File: src/rtl/count_check_cw16.sv
// count_check_cw16: locks onto count-tagged frames, forwards verified beats with tlast and flags out-of-sequence beats.
// Define COUNT_CHECK_ERR_CNT_EN to build the saturating err_count register; otherwise err_count is tied to 0.
module count_check_cw16 #(
    parameter int DATA_WIDTH = 32
) (
    input  logic                  clk,
    input  logic                  sync_reset,
    input  logic [15:0]           cnt_limit,
    input  logic                  s_axis_tvalid,
    input  logic [DATA_WIDTH-1:0] s_axis_tdata,
    input  logic [15:0]           s_axis_count,
    input  logic                  s_axis_final_cnt,
    output logic                  s_axis_tready,
    output logic                  m_axis_tvalid,
    output logic [DATA_WIDTH-1:0] m_axis_tdata,
    output logic                  m_axis_tlast,
    input  logic                  m_axis_tready,
    output logic                  locked,
    output logic                  seq_err,
    output logic [15:0]           err_count
);
    typedef enum logic {SEARCH, LOCK} state_t;
    state_t state_q, state_d;
    logic [15:0] exp_cnt_q, exp_cnt_d;
    logic out_valid_q, out_valid_d, out_last_q, out_last_d;
    logic skid_valid_q, skid_valid_d, skid_last_q, skid_last_d;
    logic [DATA_WIDTH-1:0] out_data_q, out_data_d, skid_data_q, skid_data_d;
    logic tready_q, tready_d, seq_err_q, seq_err_d;
    logic acc, tag_ok, pass, fail, out_free;
    assign acc      = s_axis_tvalid & tready_q;
    assign tag_ok   = (s_axis_count == exp_cnt_q) && (s_axis_final_cnt == (s_axis_count == 16'd0));
    assign pass     = acc && (state_q == LOCK) && tag_ok;
    assign fail     = acc && (state_q == LOCK) && !tag_ok;
    assign out_free = ~out_valid_q | m_axis_tready;
    always_comb begin
        state_d   = state_q;
        exp_cnt_d = exp_cnt_q;
        if (state_q == SEARCH) begin
            if (acc && s_axis_final_cnt && (s_axis_count == 16'd0)) begin
                state_d   = LOCK;
                exp_cnt_d = cnt_limit;
            end
        end else if (pass) begin
            exp_cnt_d = (exp_cnt_q == 16'd0) ? cnt_limit : exp_cnt_q - 16'd1;
        end else if (fail) begin
            state_d = SEARCH;
        end
    end
    // Skid is only ever full while tready is low, so it never coincides with a new pass.
    always_comb begin
        out_valid_d  = out_valid_q;
        out_data_d   = out_data_q;
        out_last_d   = out_last_q;
        skid_valid_d = skid_valid_q;
        skid_data_d  = skid_data_q;
        skid_last_d  = skid_last_q;
        if (out_free) begin
            if (skid_valid_q) begin
                out_valid_d  = 1'b1;
                out_data_d   = skid_data_q;
                out_last_d   = skid_last_q;
                skid_valid_d = 1'b0;
            end else begin
                out_valid_d = pass;
                if (pass) begin
                    out_data_d = s_axis_tdata;
                    out_last_d = s_axis_final_cnt;
                end
            end
        end else if (pass) begin
            skid_valid_d = 1'b1;
            skid_data_d  = s_axis_tdata;
            skid_last_d  = s_axis_final_cnt;
        end
    end
    assign tready_d  = ~skid_valid_d;
    assign seq_err_d = fail;
    always_ff @(posedge clk) begin
        if (sync_reset) begin
            state_q      <= SEARCH;
            exp_cnt_q    <= '0;
            out_valid_q  <= 1'b0;
            out_data_q   <= '0;
            out_last_q   <= 1'b0;
            skid_valid_q <= 1'b0;
            skid_data_q  <= '0;
            skid_last_q  <= 1'b0;
            tready_q     <= 1'b0;
            seq_err_q    <= 1'b0;
        end else begin
            state_q      <= state_d;
            exp_cnt_q    <= exp_cnt_d;
            out_valid_q  <= out_valid_d;
            out_data_q   <= out_data_d;
            out_last_q   <= out_last_d;
            skid_valid_q <= skid_valid_d;
            skid_data_q  <= skid_data_d;
            skid_last_q  <= skid_last_d;
            tready_q     <= tready_d;
            seq_err_q    <= seq_err_d;
        end
    end
    assign s_axis_tready = tready_q;
    assign m_axis_tvalid = out_valid_q;
    assign m_axis_tdata  = out_data_q;
    assign m_axis_tlast  = out_last_q;
    assign locked        = (state_q == LOCK);
    assign seq_err       = seq_err_q;
`ifdef COUNT_CHECK_ERR_CNT_EN
    logic [15:0] err_cnt_q;
    always_ff @(posedge clk) begin
        if (sync_reset)
            err_cnt_q <= '0;
        else if (fail && (err_cnt_q != 16'hFFFF))
            err_cnt_q <= err_cnt_q + 16'd1;
    end
    assign err_count = err_cnt_q;
`else
    assign err_count = '0;
`endif
endmodule

File: config.mk
export PLATFORM = asap7
export DESIGN_NAME = count_check_cw16
export DESIGN_NICKNAME = d
export VERILOG_FILES = /design/src/rtl/count_check_cw16.sv
export SDC_FILE = /design/constraint.sdc
export NUM_CORES = 1
export LEC_CHECK = 0
export BUFFER_PORTS_ARGS = -buffer_cell BUFx2_ASAP7_75t_R
export CELL_PAD_IN_SITES_DETAIL_PLACEMENT = 0
export CELL_PAD_IN_SITES_GLOBAL_PLACEMENT = 1
export CORE_UTILIZATION = 39
export CORNER = BC
export DETAILED_ROUTE_END_ITERATION = 8
export PLACE_DENSITY_LB_ADDON = 0.05
export SYNTH_ARGS = -nofsm -noshare
export SYNTH_HDL_FRONTEND = slang
export SYNTH_SLANG_ARGS = --single-unit
File: constraint.sdc
# times in ps, capacitances in fF
create_clock -name clk -period 245 [get_ports clk]
set_input_delay 24.5 -clock clk [delete_from_list [all_inputs] [get_ports clk]]
set_output_delay 24.5 -clock clk [all_outputs]
set_load 0.5 [all_outputs]
After elaboration in Yosys (flattened, before gate mapping)
Cells that the tools add are included.
{"block": "word_totals", "output_inout_bits": 53, "in_bits": 69, "wordCells": 48, "ff_bits": 87}
{"block": "op_classes", "n_reduce_logical": 14, "n_eq_ne": 3, "muxes": 15, "bitwise": 5, "add_sub_neg": 1}
{"op": "two-way mux 16 bit", "n": 4}
{"op": "two-way mux 32 bit", "n": 2}
{"op": "zero test 16 bit", "n": 2}
{"op": "equality test 16 bit", "n": 1}
{"op": "subtractor 16 x 1 -> 16 bit, second input constant", "n": 1}
{"op": "two-way mux 1 bit", "n": 9}
{"op": "logical AND 1 bit", "n": 6}
{"op": "AND reduction 2 bit", "n": 3}
{"op": "nonzero test 2 bit", "n": 2}
{"op": "inverter 1 bit", "n": 3}
{"op": "!= test 2 x 1 -> 1 bit, second input constant", "n": 1}
{"op": "AND 1 bit", "n": 1}
{"op": "equality test 1 bit", "n": 1}
{"op": "zero test 1 bit", "n": 1}
{"op": "bitwise OR 1 bit", "n": 1}

Longest topological paths before layout
Gate-level depths: netlist of the first run.
{"block": "logic_depth", "word_depth": 8, "depth_mapped": 9, "depth_no_buf": 6}

Worst setup path before layout of the first run
No wires, ideal clock.
{"block": "synth_path", "path_type": "reg2reg", "startpoint": "reg exp_cnt_q[10]", "endpoint": "reg skid_data_q[23]", "required_time_ps": 229.8, "setup_ps": 15.2, "arrival_time_ps": 237.7, "path_stages_with_launch": 9, "path_slack_ps": -7.9, "path_buffers": 2, "synth_period_minus_slack_ps": 252.9, "path_cell_list": "DFFHQNx1 -> XNOR2x2 -> OR4x1 -> OR4x1 -> OR4x1 -> BUFx6f -> BUFx6f -> NAND2x1 -> OA211x2"}
{"block": "synth_via", "elab_chain_cells": 4}
{"item": "start, declared", "line_no": "24", "rtl": "logic [15:0] exp_cnt_q, exp_cnt_d;"}
{"item": "start signal, assigned", "line_no": "92", "rtl": "exp_cnt_q <= exp_cnt_d;"}
{"item": "equality test 16 bit", "line_no": "31", "rtl": "assign tag_ok = (s_axis_count == exp_cnt_q) && (s_axis_final_cnt == (s_axis_count == 16'd0));"}
{"item": "logical AND 1 bit", "line_no": "31"}
{"item": "logical AND 1 bit", "line_no": "32", "rtl": "assign pass = acc && (state_q == LOCK) && tag_ok;"}
{"item": "AND reduction 2 bit (no source line)"}
{"item": "end signal, assigned", "line_no": "97", "rtl": "skid_data_q <= skid_data_d;"}
{"item": "end, declared", "line_no": "27", "rtl": "logic [DATA_WIDTH-1:0] out_data_q, out_data_d, skid_data_q, skid_data_d;"}
Every way passes these cells.
A chain may end at the register's enable or synchronous reset.

Worst setup path in the final report of the first run
{"block": "layout_path", "startpoint": "reg exp_cnt_q[1]", "endpoint": "reg skid_data_q[29]"}
The elaborated chain is that of the path after synthesis.

==> metrics.log, run 1 <==
[metrics] asr flop ratio synth: 0
[metrics] Max Clk Rate: approximately 4 GHz
[metrics] element type at the critical path start: flop
[metrics] count of routing violations after the opening detailed-route iteration: 159
[metrics] Worst-Skew Late Latency: about 50 ps
[metrics] effective utilization at floorplan: 0.395
[metrics] status: finished, violations left
[metrics] busiest grt layer: M2
[metrics] CTS tree: built
[metrics] number of setup violations in the final report: 33
[metrics] Hold Worst Slack: roughly 3.4 ps
[metrics] part of the power in registers: 0.454
[metrics] number of H-tree branching levels: 3
[metrics] Die Area: between 200 and 250 µm²
[metrics] R2R setup slack: -6 ps
[metrics] Pleak: roughly 67 nW
[metrics] Min-Delay Endpoint: exp_cnt_q[13]
[metrics] cell family with most CP delay: simple AND/OR/NAND/NOR gates
[metrics] most frequent cell after synthesis: DFFHQNx1_ASAP7_75t_R
[metrics] Int Power: just over 0.9 mW
[metrics] terminus of the critical flop-to-flop path: skid_data_q[29]
[metrics] top post-synthesis cells by count: 87 x DFFHQNx1_ASAP7_75t_R, 82 x NAND2x1_ASAP7_75t_R, 54 x INVx1_ASAP7_75t_R, 52 x OA21x2_ASAP7_75t_R, 50 x BUFx2_ASAP7_75t_R
[metrics] buffers plus inverters on the worst setup path: 2
[metrics] peak ir drop on the vdd network: between 5 and 6 mV
[metrics] worst hold path startpoint: cnt_limit[13]
[metrics] sum of overflow across all layers after global routing: 0
[metrics] placed cell areas: slightly above 80 µm²
[metrics] kind of critical path: reg2reg
[metrics] height of the die: roughly 16 µm
[metrics] adder-cell area share of the yosys netlist: 0
[metrics] Die Width: between 15 and 20 µm
[metrics] standard-cell rows: 50
[metrics] sw power: 0.242 mW
[metrics] post-synth top area cell: DFFHQNx1_ASAP7_75t_R
[metrics] drt via density: around 6.6
[metrics] Port Buffers: between 100 and 150
[metrics] synthesized-area fraction occupied by ao, oa, aoi and oai cells: 0.249
[metrics] wire length on M3: 790 µm
[metrics] average cell area after synthesis: around 0.12 µm²
[metrics] maximum root-to-sink buffer count: 2
[metrics] clock buffer count from CTS: 9
[metrics] Layout Area Growth over Synthesis: 26.0%
[metrics] Data required, critical path: 286 ps
[metrics] routed via count: ~5600
[metrics] M4 layer wire length in the routed design: 119 µm
[metrics] Worst slew margin: 0.724
[metrics] flip-flop and latch count after synthesis: 87
[metrics] Area contributors post-synth: DFFHQNx1_ASAP7_75t_R 35%, NAND2x1_ASAP7_75t_R 9.9%, OA21x2_ASAP7_75t_R 7.4%, OR4x1_ASAP7_75t_R 6.5%, OA211x2_ASAP7_75t_R 6.1%
[metrics] simple-gate portion of the synthesized area: 0.265
[metrics] Hold Violations, Final: 0
[metrics] fraction of final layout cells sized beyond drive strength 1: 0.496
[metrics] share of total power consumed by net switching: 0.207
[metrics] part of the cycle the worst path needs: 1.02
[metrics] min setup slack post-route: -6.03 ps
[metrics] CTS Sinks: 87
[metrics] XOR/XNOR Fraction of Synth Area: 0.0359
[metrics] sequential share of the synthesized area: 0.351
[metrics] main combinational cell family by area after synthesis: simple AND/OR/NAND/NOR gates
[metrics] worst min path class: in2reg
[metrics] global-route usage over all layers: 0.0828
[metrics] wl on M2: 690 µm
[metrics] clock root buffer master: BUFx4_ASAP7_75t_R
[metrics] fraction of M2 tracks used by global routing: 0.185
[metrics] Synth cell types: 31
[metrics] DP Wirelength: 1.16 mm
[metrics] area of the core region: 183 µm²
[metrics] number of instances in the synthesized netlist: between 500 and 600
[metrics] part of the total power dissipated in the clock network: 0.462
[metrics] vias in the first global route: 5524
[metrics] fillers: 1050
[metrics] register clock-pin slew on the reported worst setup and hold paths: 21 ps
[metrics] M4 Track Usage GR: 0.0291
[metrics] Hold Path Cell Cnt: 4
[metrics] launching point of the worst reg2reg path: exp_cnt_q[1]
[metrics] largest net degree at the start of global routing: 55
[metrics] wire length of the first global-routing pass: around 2.6 mm
[metrics] max-cap violation count: 0
[metrics] number of placed I/O pins: between 100 and 150
[metrics] global routing M3 resource utilization: 0.163
[metrics] final worst path period need: approximately 250 ps
[metrics] element type at the critical path end: flop
[metrics] setup repair after global routing missed its margin: true
[metrics] biggest fanout along the worst timing path: 15
[metrics] Syn. warnings: 1
[metrics] Gate power share: 0.084
[metrics] post-layout net count: slightly above 800
[metrics] total wire length after detailed routing: roughly 1.7 mm
[metrics] Power Dens Cells: 12900 nW/µm²
[metrics] Final Instance Area: 91.0 µm²
[metrics] number of diodes added for antenna fixing: 0
[metrics] cell breakdown of the critical path: XNOR2x2 > OR4x1 > OR4x1 > OR4x2 > BUFx3 > BUFx12f > NAND2x1 > OA211x2
[metrics] violated checks: setup timing
[metrics] slew of the pin with the lowest slew margin: between 80 and 90 ps
[metrics] prevailing post-synth register cell: DFFHQNx1_ASAP7_75t_R
[metrics] drt wl/cell: ~2.0 µm
[metrics] Final Slew Violations: 0
[metrics] fraction of post-synthesis cell area in the top cell type by area: 0.351
[metrics] final worst clock skew: approximately 3.2 ps
[metrics] most frequent CP cell: OR4x1_ASAP7_75t_R
[metrics] cell count of the worst reg-to-reg path: 8
[metrics] remaining antenna violation count after routing: 0
[metrics] delay of the slowest critical-path stage: about 47 ps
[metrics] synthesized cell area: 72.2 µm²
[metrics] remaining routing DRC violations: 0
[metrics] first drt pass iteration count: 3
[metrics] arrival time reported for the critical path endpoint: slightly below 300 ps
[metrics] Final Wtd Congestion: 0.552
[metrics] CP max-delay cell: DFFHQNx1_ASAP7_75t_R
## worst max path at each step
stage / startpoint / endpoint / slack (ps) / cells after the start
2_1_floorplan: exp_cnt_q[10] / skid_data_q[23] / -0.6 / 8
3_3_place_gp: exp_cnt_q[13] / skid_data_q[9] / -4 / 7
3_5_place_dp: exp_cnt_q[13] / skid_data_q[19] / -7 / 7
4_1_cts: exp_cnt_q[1] / skid_data_q[9] / -0.2 / 7
5_1_grt: exp_cnt_q[0] / skid_data_q[15] / -10 / 8
6_report: exp_cnt_q[1] / skid_data_q[29] / -6 / 8
## flip-flops by register name (all words and copies together), names as in the netlist
register	count
exp_cnt_q	16
locked	1
m_axis_tdata	32
m_axis_tlast	1
m_axis_tvalid	1
s_axis_tready	1
seq_err	1
skid_data_q	32
skid_last_q	1
skid_valid_q	1
## kinds of logic after synthesis
family                 Yosys count
XOR/XNOR                        16
other                            1
AO/OA/AOI/OAI                  159
AND/OR/NAND/NOR                208
flip-flops                      87
buffers and inverters          115
## layout make-up
| class | count | area (µm²) | share of cell area |
|---|---|---|---|
| clock buffer | 16 | 3.05 | 0.0335 |
| inverter | 54 | 2.36 | 0.0260 |
| multi-input combinational | 383 | 40.1 | 0.441 |
| sequential | 87 | 25.4 | 0.279 |
| tap | 100 | 2.92 | 0.0321 |
| tie | 16 | 0.700 | 0.00769 |
| timing repair buffer | 192 | 16.4 | 0.180 |
## metal layers
| layer | part of all wire | vias up |
|---|---|---|
| M4 | 0.071 | 74 |
| M5 | 0.044 | 0 |
| M3 | 0.47 | 255 |
| M6 | 0 | 0 |
| M1 | - | 2282 |
| M2 | 0.41 | 2955 |
| M7 | 0 | - |
## layout by cell type, fill, tap and decap left out, types with 2 or more instances in the layout
cell	instances
NAND2x2_ASAP7_75t_R	6
AND5x1_ASAP7_75t_R	5
BUFx6f_ASAP7_75t_R	9
AOI21x1_ASAP7_75t_R	13
AOI211x1_ASAP7_75t_R	2
AO21x1_ASAP7_75t_R	10
OA211x2_ASAP7_75t_R	38
NAND2x1_ASAP7_75t_R	76
DFFHQNx2_ASAP7_75t_R	4
AND2x2_ASAP7_75t_R	5
NOR2x1_ASAP7_75t_R	10
XNOR2x2_ASAP7_75t_R	14
OA21x2_ASAP7_75t_R	52
XNOR2x1_ASAP7_75t_R	2
NOR2x2_ASAP7_75t_R	2
BUFx16f_ASAP7_75t_R	2
AND3x1_ASAP7_75t_R	9
OR2x2_ASAP7_75t_R	36
TIELOx1_ASAP7_75t_R	16
OR4x1_ASAP7_75t_R	45
BUFx4_ASAP7_75t_R	10
DFFHQNx1_ASAP7_75t_R	83
BUFx3_ASAP7_75t_R	34
AND4x1_ASAP7_75t_R	4
BUFx24_ASAP7_75t_R	5
BUFx2_ASAP7_75t_R	144
OA31x2_ASAP7_75t_R	2
INVx1_ASAP7_75t_R	54
OAI21x1_ASAP7_75t_R	37
OR3x1_ASAP7_75t_R	8
## per-stage QoR
step / power (mW) / setup WS (ps) / TNS, ps / std cells / utilization
finish: 1.17 / -6.03 / -119 / 848 / 0.497
global route: 1.20 / -10.1 / -293 / 848 / 0.497
CTS: 1.18 / -0.247 / -0.993 / 841 / 0.488
detailed placement: 0.638 / -7.30 / -151 / 784 / 0.453
global placement: 0.638 / -3.84 / -91.3 / 784 / 0.453
floorplan: 0.607 / -0.560 / -5.60 / 601 / -
## tightest hold or removal path, cell delays in order
cell	delay [ps]
BUFx2_ASAP7_75t_R	11
AOI21x1_ASAP7_75t_R	7
NOR2x1_ASAP7_75t_R	6
OA21x2_ASAP7_75t_R	16
## timing repair
| action | in CTS | in global routing |
|---|---|---|
| gates cloned | 1 | 4 |
| gates resized for setup | 3 | 15 |
| pin swaps | 4 | 12 |
| setup endpoints to repair | 33 | 47 |
| setup buffers | 4 | 3 |
| hold endpoints to repair | 36 | 1 |
| hold buffers | 36 | 1 |
## power groups by stage
stage / clock network [mW] / logic, mW / registers (mW)
3_5_place_dp: 0 / 0.0851 / 0.553
2_1_floorplan: 0 / 0.0534 / 0.553
3_3_place_gp: 0 / 0.0850 / 0.553
5_1_grt: 0.562 / 0.103 / 0.531
4_1_cts: 0.547 / 0.0981 / 0.531
6_report: 0.540 / 0.0983 / 0.531
(Power assumes the default switching activity.)
==> run 2: changes to the inputs <==
--- a/config.mk
+++ b/config.mk
@@ -8,6 +8,7 @@
 export BUFFER_PORTS_ARGS = -buffer_cell BUFx2_ASAP7_75t_R
 export CELL_PAD_IN_SITES_DETAIL_PLACEMENT = 0
 export CELL_PAD_IN_SITES_GLOBAL_PLACEMENT = 1
+export CORE_MARGIN = 2
 export CORE_UTILIZATION = 39
 export CORNER = BC
 export DETAILED_ROUTE_END_ITERATION = 8
==> metrics.log, run 2 (synthesis results as in run 1) <==
[metrics] status: finished, violations left (unchanged)
[metrics] violated checks: setup timing (unchanged)
[metrics] fraction of M2 tracks used by global routing: 0.158 (was 0.185)
[metrics] register clock-pin slew on the reported worst setup and hold paths: 20 ps (was 21 ps)
[metrics] first drt pass iteration count: 3 (unchanged)
[metrics] height of the die: 17.6 µm (was 15.6 µm)
[metrics] kind of critical path: reg2reg (unchanged)
[metrics] cell count of the worst reg-to-reg path: 7 (was 8)
[metrics] total wire length after detailed routing: 1.73 mm (was 1.67 mm)
[metrics] number of diodes added for antenna fixing: 0 (unchanged)
[metrics] R2R setup slack: -4 ps (was -6 ps)
[metrics] fin cells: 833 (was 848)
[metrics] Worst slew margin: 0.708 (was 0.724)
[metrics] fraction of final layout cells sized beyond drive strength 1: 0.475 (was 0.496)
[metrics] sw power: 0.230 mW (was 0.242 mW)
[metrics] number of setup violations in the final report: 20 (was 33)
[metrics] area of the core region: 179 µm² (was 183 µm²)
[metrics] placed cell areas: 82.7 µm² (was 82.9 µm²)
[metrics] sum of overflow across all layers after global routing: 0 (unchanged)
[metrics] overall power of the completed layout: 0.926 mW (was 1.17 mW)
[metrics] Die Area: 310 µm² (was 244 µm²)
[metrics] effective utilization at floorplan: 0.403 (was 0.395)
[metrics] Pleak: 60.2 nW (was 66.7 nW)
[metrics] Worst-Skew Late Latency: 48 ps (was 49 ps)
[metrics] Port Buffers: 105 (unchanged)
[metrics] most used cells in the layout excluding fill and tap cells: 142 x BUFx2_ASAP7_75t_R, 84 x DFFHQNx1_ASAP7_75t_R, 81 x NAND2x1_ASAP7_75t_R, 54 x INVx1_ASAP7_75t_R, 52 x OA21x2_ASAP7_75t_R (was 144 x BUFx2_ASAP7_75t_R, 83 x DFFHQNx1_ASAP7_75t_R, 76 x NAND2x1_ASAP7_75t_R, 54 x INVx1_ASAP7_75t_R, 52 x OA21x2_ASAP7_75t_R)
[metrics] part of the power in registers: 0.574 (was 0.454)
[metrics] global-route usage over all layers: 0.0676 (was 0.0828)
[metrics] Max Clk Rate: 4.01 GHz (was 3.98 GHz)
[metrics] Power Dens Cells: 10700 nW/µm² (was 12900 nW/µm²)
[metrics] Final Instance Area: 87.0 µm² (was 91.0 µm²)
[metrics] worst min path class: in2reg (unchanged)
[metrics] share of total power consumed by net switching: 0.248 (was 0.207)
[metrics] Hold Violations, Final: 0 (unchanged)
[metrics] post-layout net count: 801 (was 812)
[metrics] clock root buffer master: BUFx4_ASAP7_75t_R (unchanged)
[metrics] Final Slew Violations: 0 (unchanged)
[metrics] arrival time reported for the critical path endpoint: 290 ps (was 292 ps)
[metrics] setup repair after global routing missed its margin: true (unchanged)
[metrics] routed via count: 5470 (was 5566)
[metrics] CTS Sinks: 87 (unchanged)
[metrics] element type at the critical path start: flop (unchanged)
[metrics] standard-cell rows: 49 (was 50)
[metrics] element type at the critical path end: flop (unchanged)
[metrics] final worst clock skew: 3.12 ps (was 3.22 ps)
[metrics] slew of the pin with the lowest slew margin: 93.4 ps (was 88.4 ps)
[metrics] Final Wtd Congestion: 0.531 (was 0.552)
[metrics] Layout Area Growth over Synthesis: 20.5% (was 26.0%)
[metrics] part of the cycle the worst path needs: 1.02 (about the same)
[metrics] clock buffer count from CTS: 9 (unchanged)
[metrics] maximum root-to-sink buffer count: 2 (unchanged)
[metrics] largest net degree at the start of global routing: 67 (was 55)
[metrics] biggest fanout along the worst timing path: 24 (was 15)
[metrics] fillers: 957 (was 1050)
[metrics] remaining routing DRC violations: 0 (unchanged)
[metrics] count of routing violations after the opening detailed-route iteration: 88 (was 159)
[metrics] busiest grt layer: M2 (unchanged)
[metrics] min setup slack post-route: -4.39 ps (was -6.03 ps)
[metrics] max-cap violation count: 0 (unchanged)
[metrics] number of placed I/O pins: 122 (unchanged)
[metrics] Die Width: 17.6 µm (was 15.6 µm)
[metrics] DP Cell Count: 782 (was 784)
[metrics] remaining antenna violation count after routing: 0 (unchanged)
[metrics] most frequent standard cell in the layout excluding fill and tap cells: BUFx2_ASAP7_75t_R (unchanged)
[metrics] wire length of the first global-routing pass: 2.71 mm (was 2.60 mm)
[metrics] M4 Track Usage GR: 0.0213 (was 0.0291)
[metrics] CTS tree: built (unchanged)
[metrics] part of the total power dissipated in the clock network: 0.321 (was 0.462)
[metrics] final worst path period need: 249 ps (was 251 ps)
[metrics] drt via density: 6.57 (was 6.56)
[metrics] global routing M3 resource utilization: 0.129 (was 0.163)
[metrics] DP Wirelength: 1.29 mm (was 1.16 mm)
[metrics] Gate power share: 0.105 (was 0.084)
[metrics] drt wl/cell: 2.08 µm (was 1.97 µm)
[metrics] Hold Path Cell Cnt: 4 (unchanged)
[metrics] peak ir drop on the vdd network: 3.10 mV (was 5.36 mV)
[metrics] vias in the first global route: 5243 (was 5524)
[metrics] Int Power: 0.696 mW (was 0.927 mW)
[metrics] Data required, critical path: 286 ps (about the same)
[metrics] number of H-tree branching levels: 3 (unchanged)
## run 2: changes by cell type in the layout (fill, tap and decap cells not counted), sizes merged
| cell | delta |
|---|---|
| INV | +3 |
| BUF | -16 |
## run 2: through the flow
stage / hold WS, ps / utilization / setup WS [ps] / setup TNS, ps
after global routing: 0.505 / 0.485 / -7.51 / -152
after detailed placement: 47.1 / 0.461 / -2.60 / -15.7
after CTS: 0.742 / 0.484 / 0.479 / 0
after floorplan: 31.8 / - / -0.560 / -5.60
after global placement: 47.2 / 0.461 / -0.289 / -0.874
final: 2.19 / 0.485 / -4.39 / -39.7
## run 2: worst paths after layout
kind	from	end
worst max-delay path	exp_cnt_q[9]	skid_data_q[2]
worst min-delay path	cnt_limit[5]	exp_cnt_q[5]
worst max register to register	exp_cnt_q[9]	skid_data_q[2]
worst min register to register	m_axis_tdata[24]	m_axis_tdata[24]
## run 2: layout make-up
| class | count | area [µm²] | share of cell area |
|---|---|---|---|
| Tie cell | 16 | 0.700 | 0.00805 |
| Inverter | 54 | 2.36 | 0.0272 |
| Timing Repair Buffer | 181 | 14.5 | 0.167 |
| Multi-Input combinational cell | 383 | 39.7 | 0.457 |
| Sequential cell | 87 | 25.4 | 0.292 |
| Clock inverter | 3 | 0.248 | 0.00285 |
| Tap cell | 98 | 2.86 | 0.0329 |
| Clock buffer | 11 | 1.11 | 0.0127 |
## run 2: metal layers
layer / up-vias / wire length [µm]
M7: - / 0
M2: 2889 / 747
M5: 0 / 73
M6: 0 / 0
M1: 2257 / -
M3: 256 / 780
M4: 68 / 133
## run 2: critical path, cell delays in order, from the launching register on
cell and delay (ps):
DFFHQNx1_ASAP7_75t_R 47, XNOR2x2_ASAP7_75t_R 28, OR4x1_ASAP7_75t_R 25, OR4x1_ASAP7_75t_R 35, OR4x2_ASAP7_75t_R 43, BUFx6f_ASAP7_75t_R 24
NAND2x1_ASAP7_75t_R 12, OA211x2_ASAP7_75t_R 20
## run 2: what timing repair did
item / 4_1_cts / 5_1_grt
resized for setup: 0 / 3
hold endpoints to repair: 36 / 0
setup endpoints to repair: 0 / 30
setup buffers: 0 / 1
hold buffers: 36 / 0
## run 2: power groups by stage
stage          sequential [mW]  combinational (mW)  clock (mW)
6_report                 0.532              0.0968       0.298
3_3_place_gp             0.553              0.0841           0
3_5_place_dp             0.553              0.0843           0
4_1_cts                  0.532              0.0971       0.302
5_1_grt                  0.531               0.102       0.317
2_1_floorplan            0.553              0.0534           0
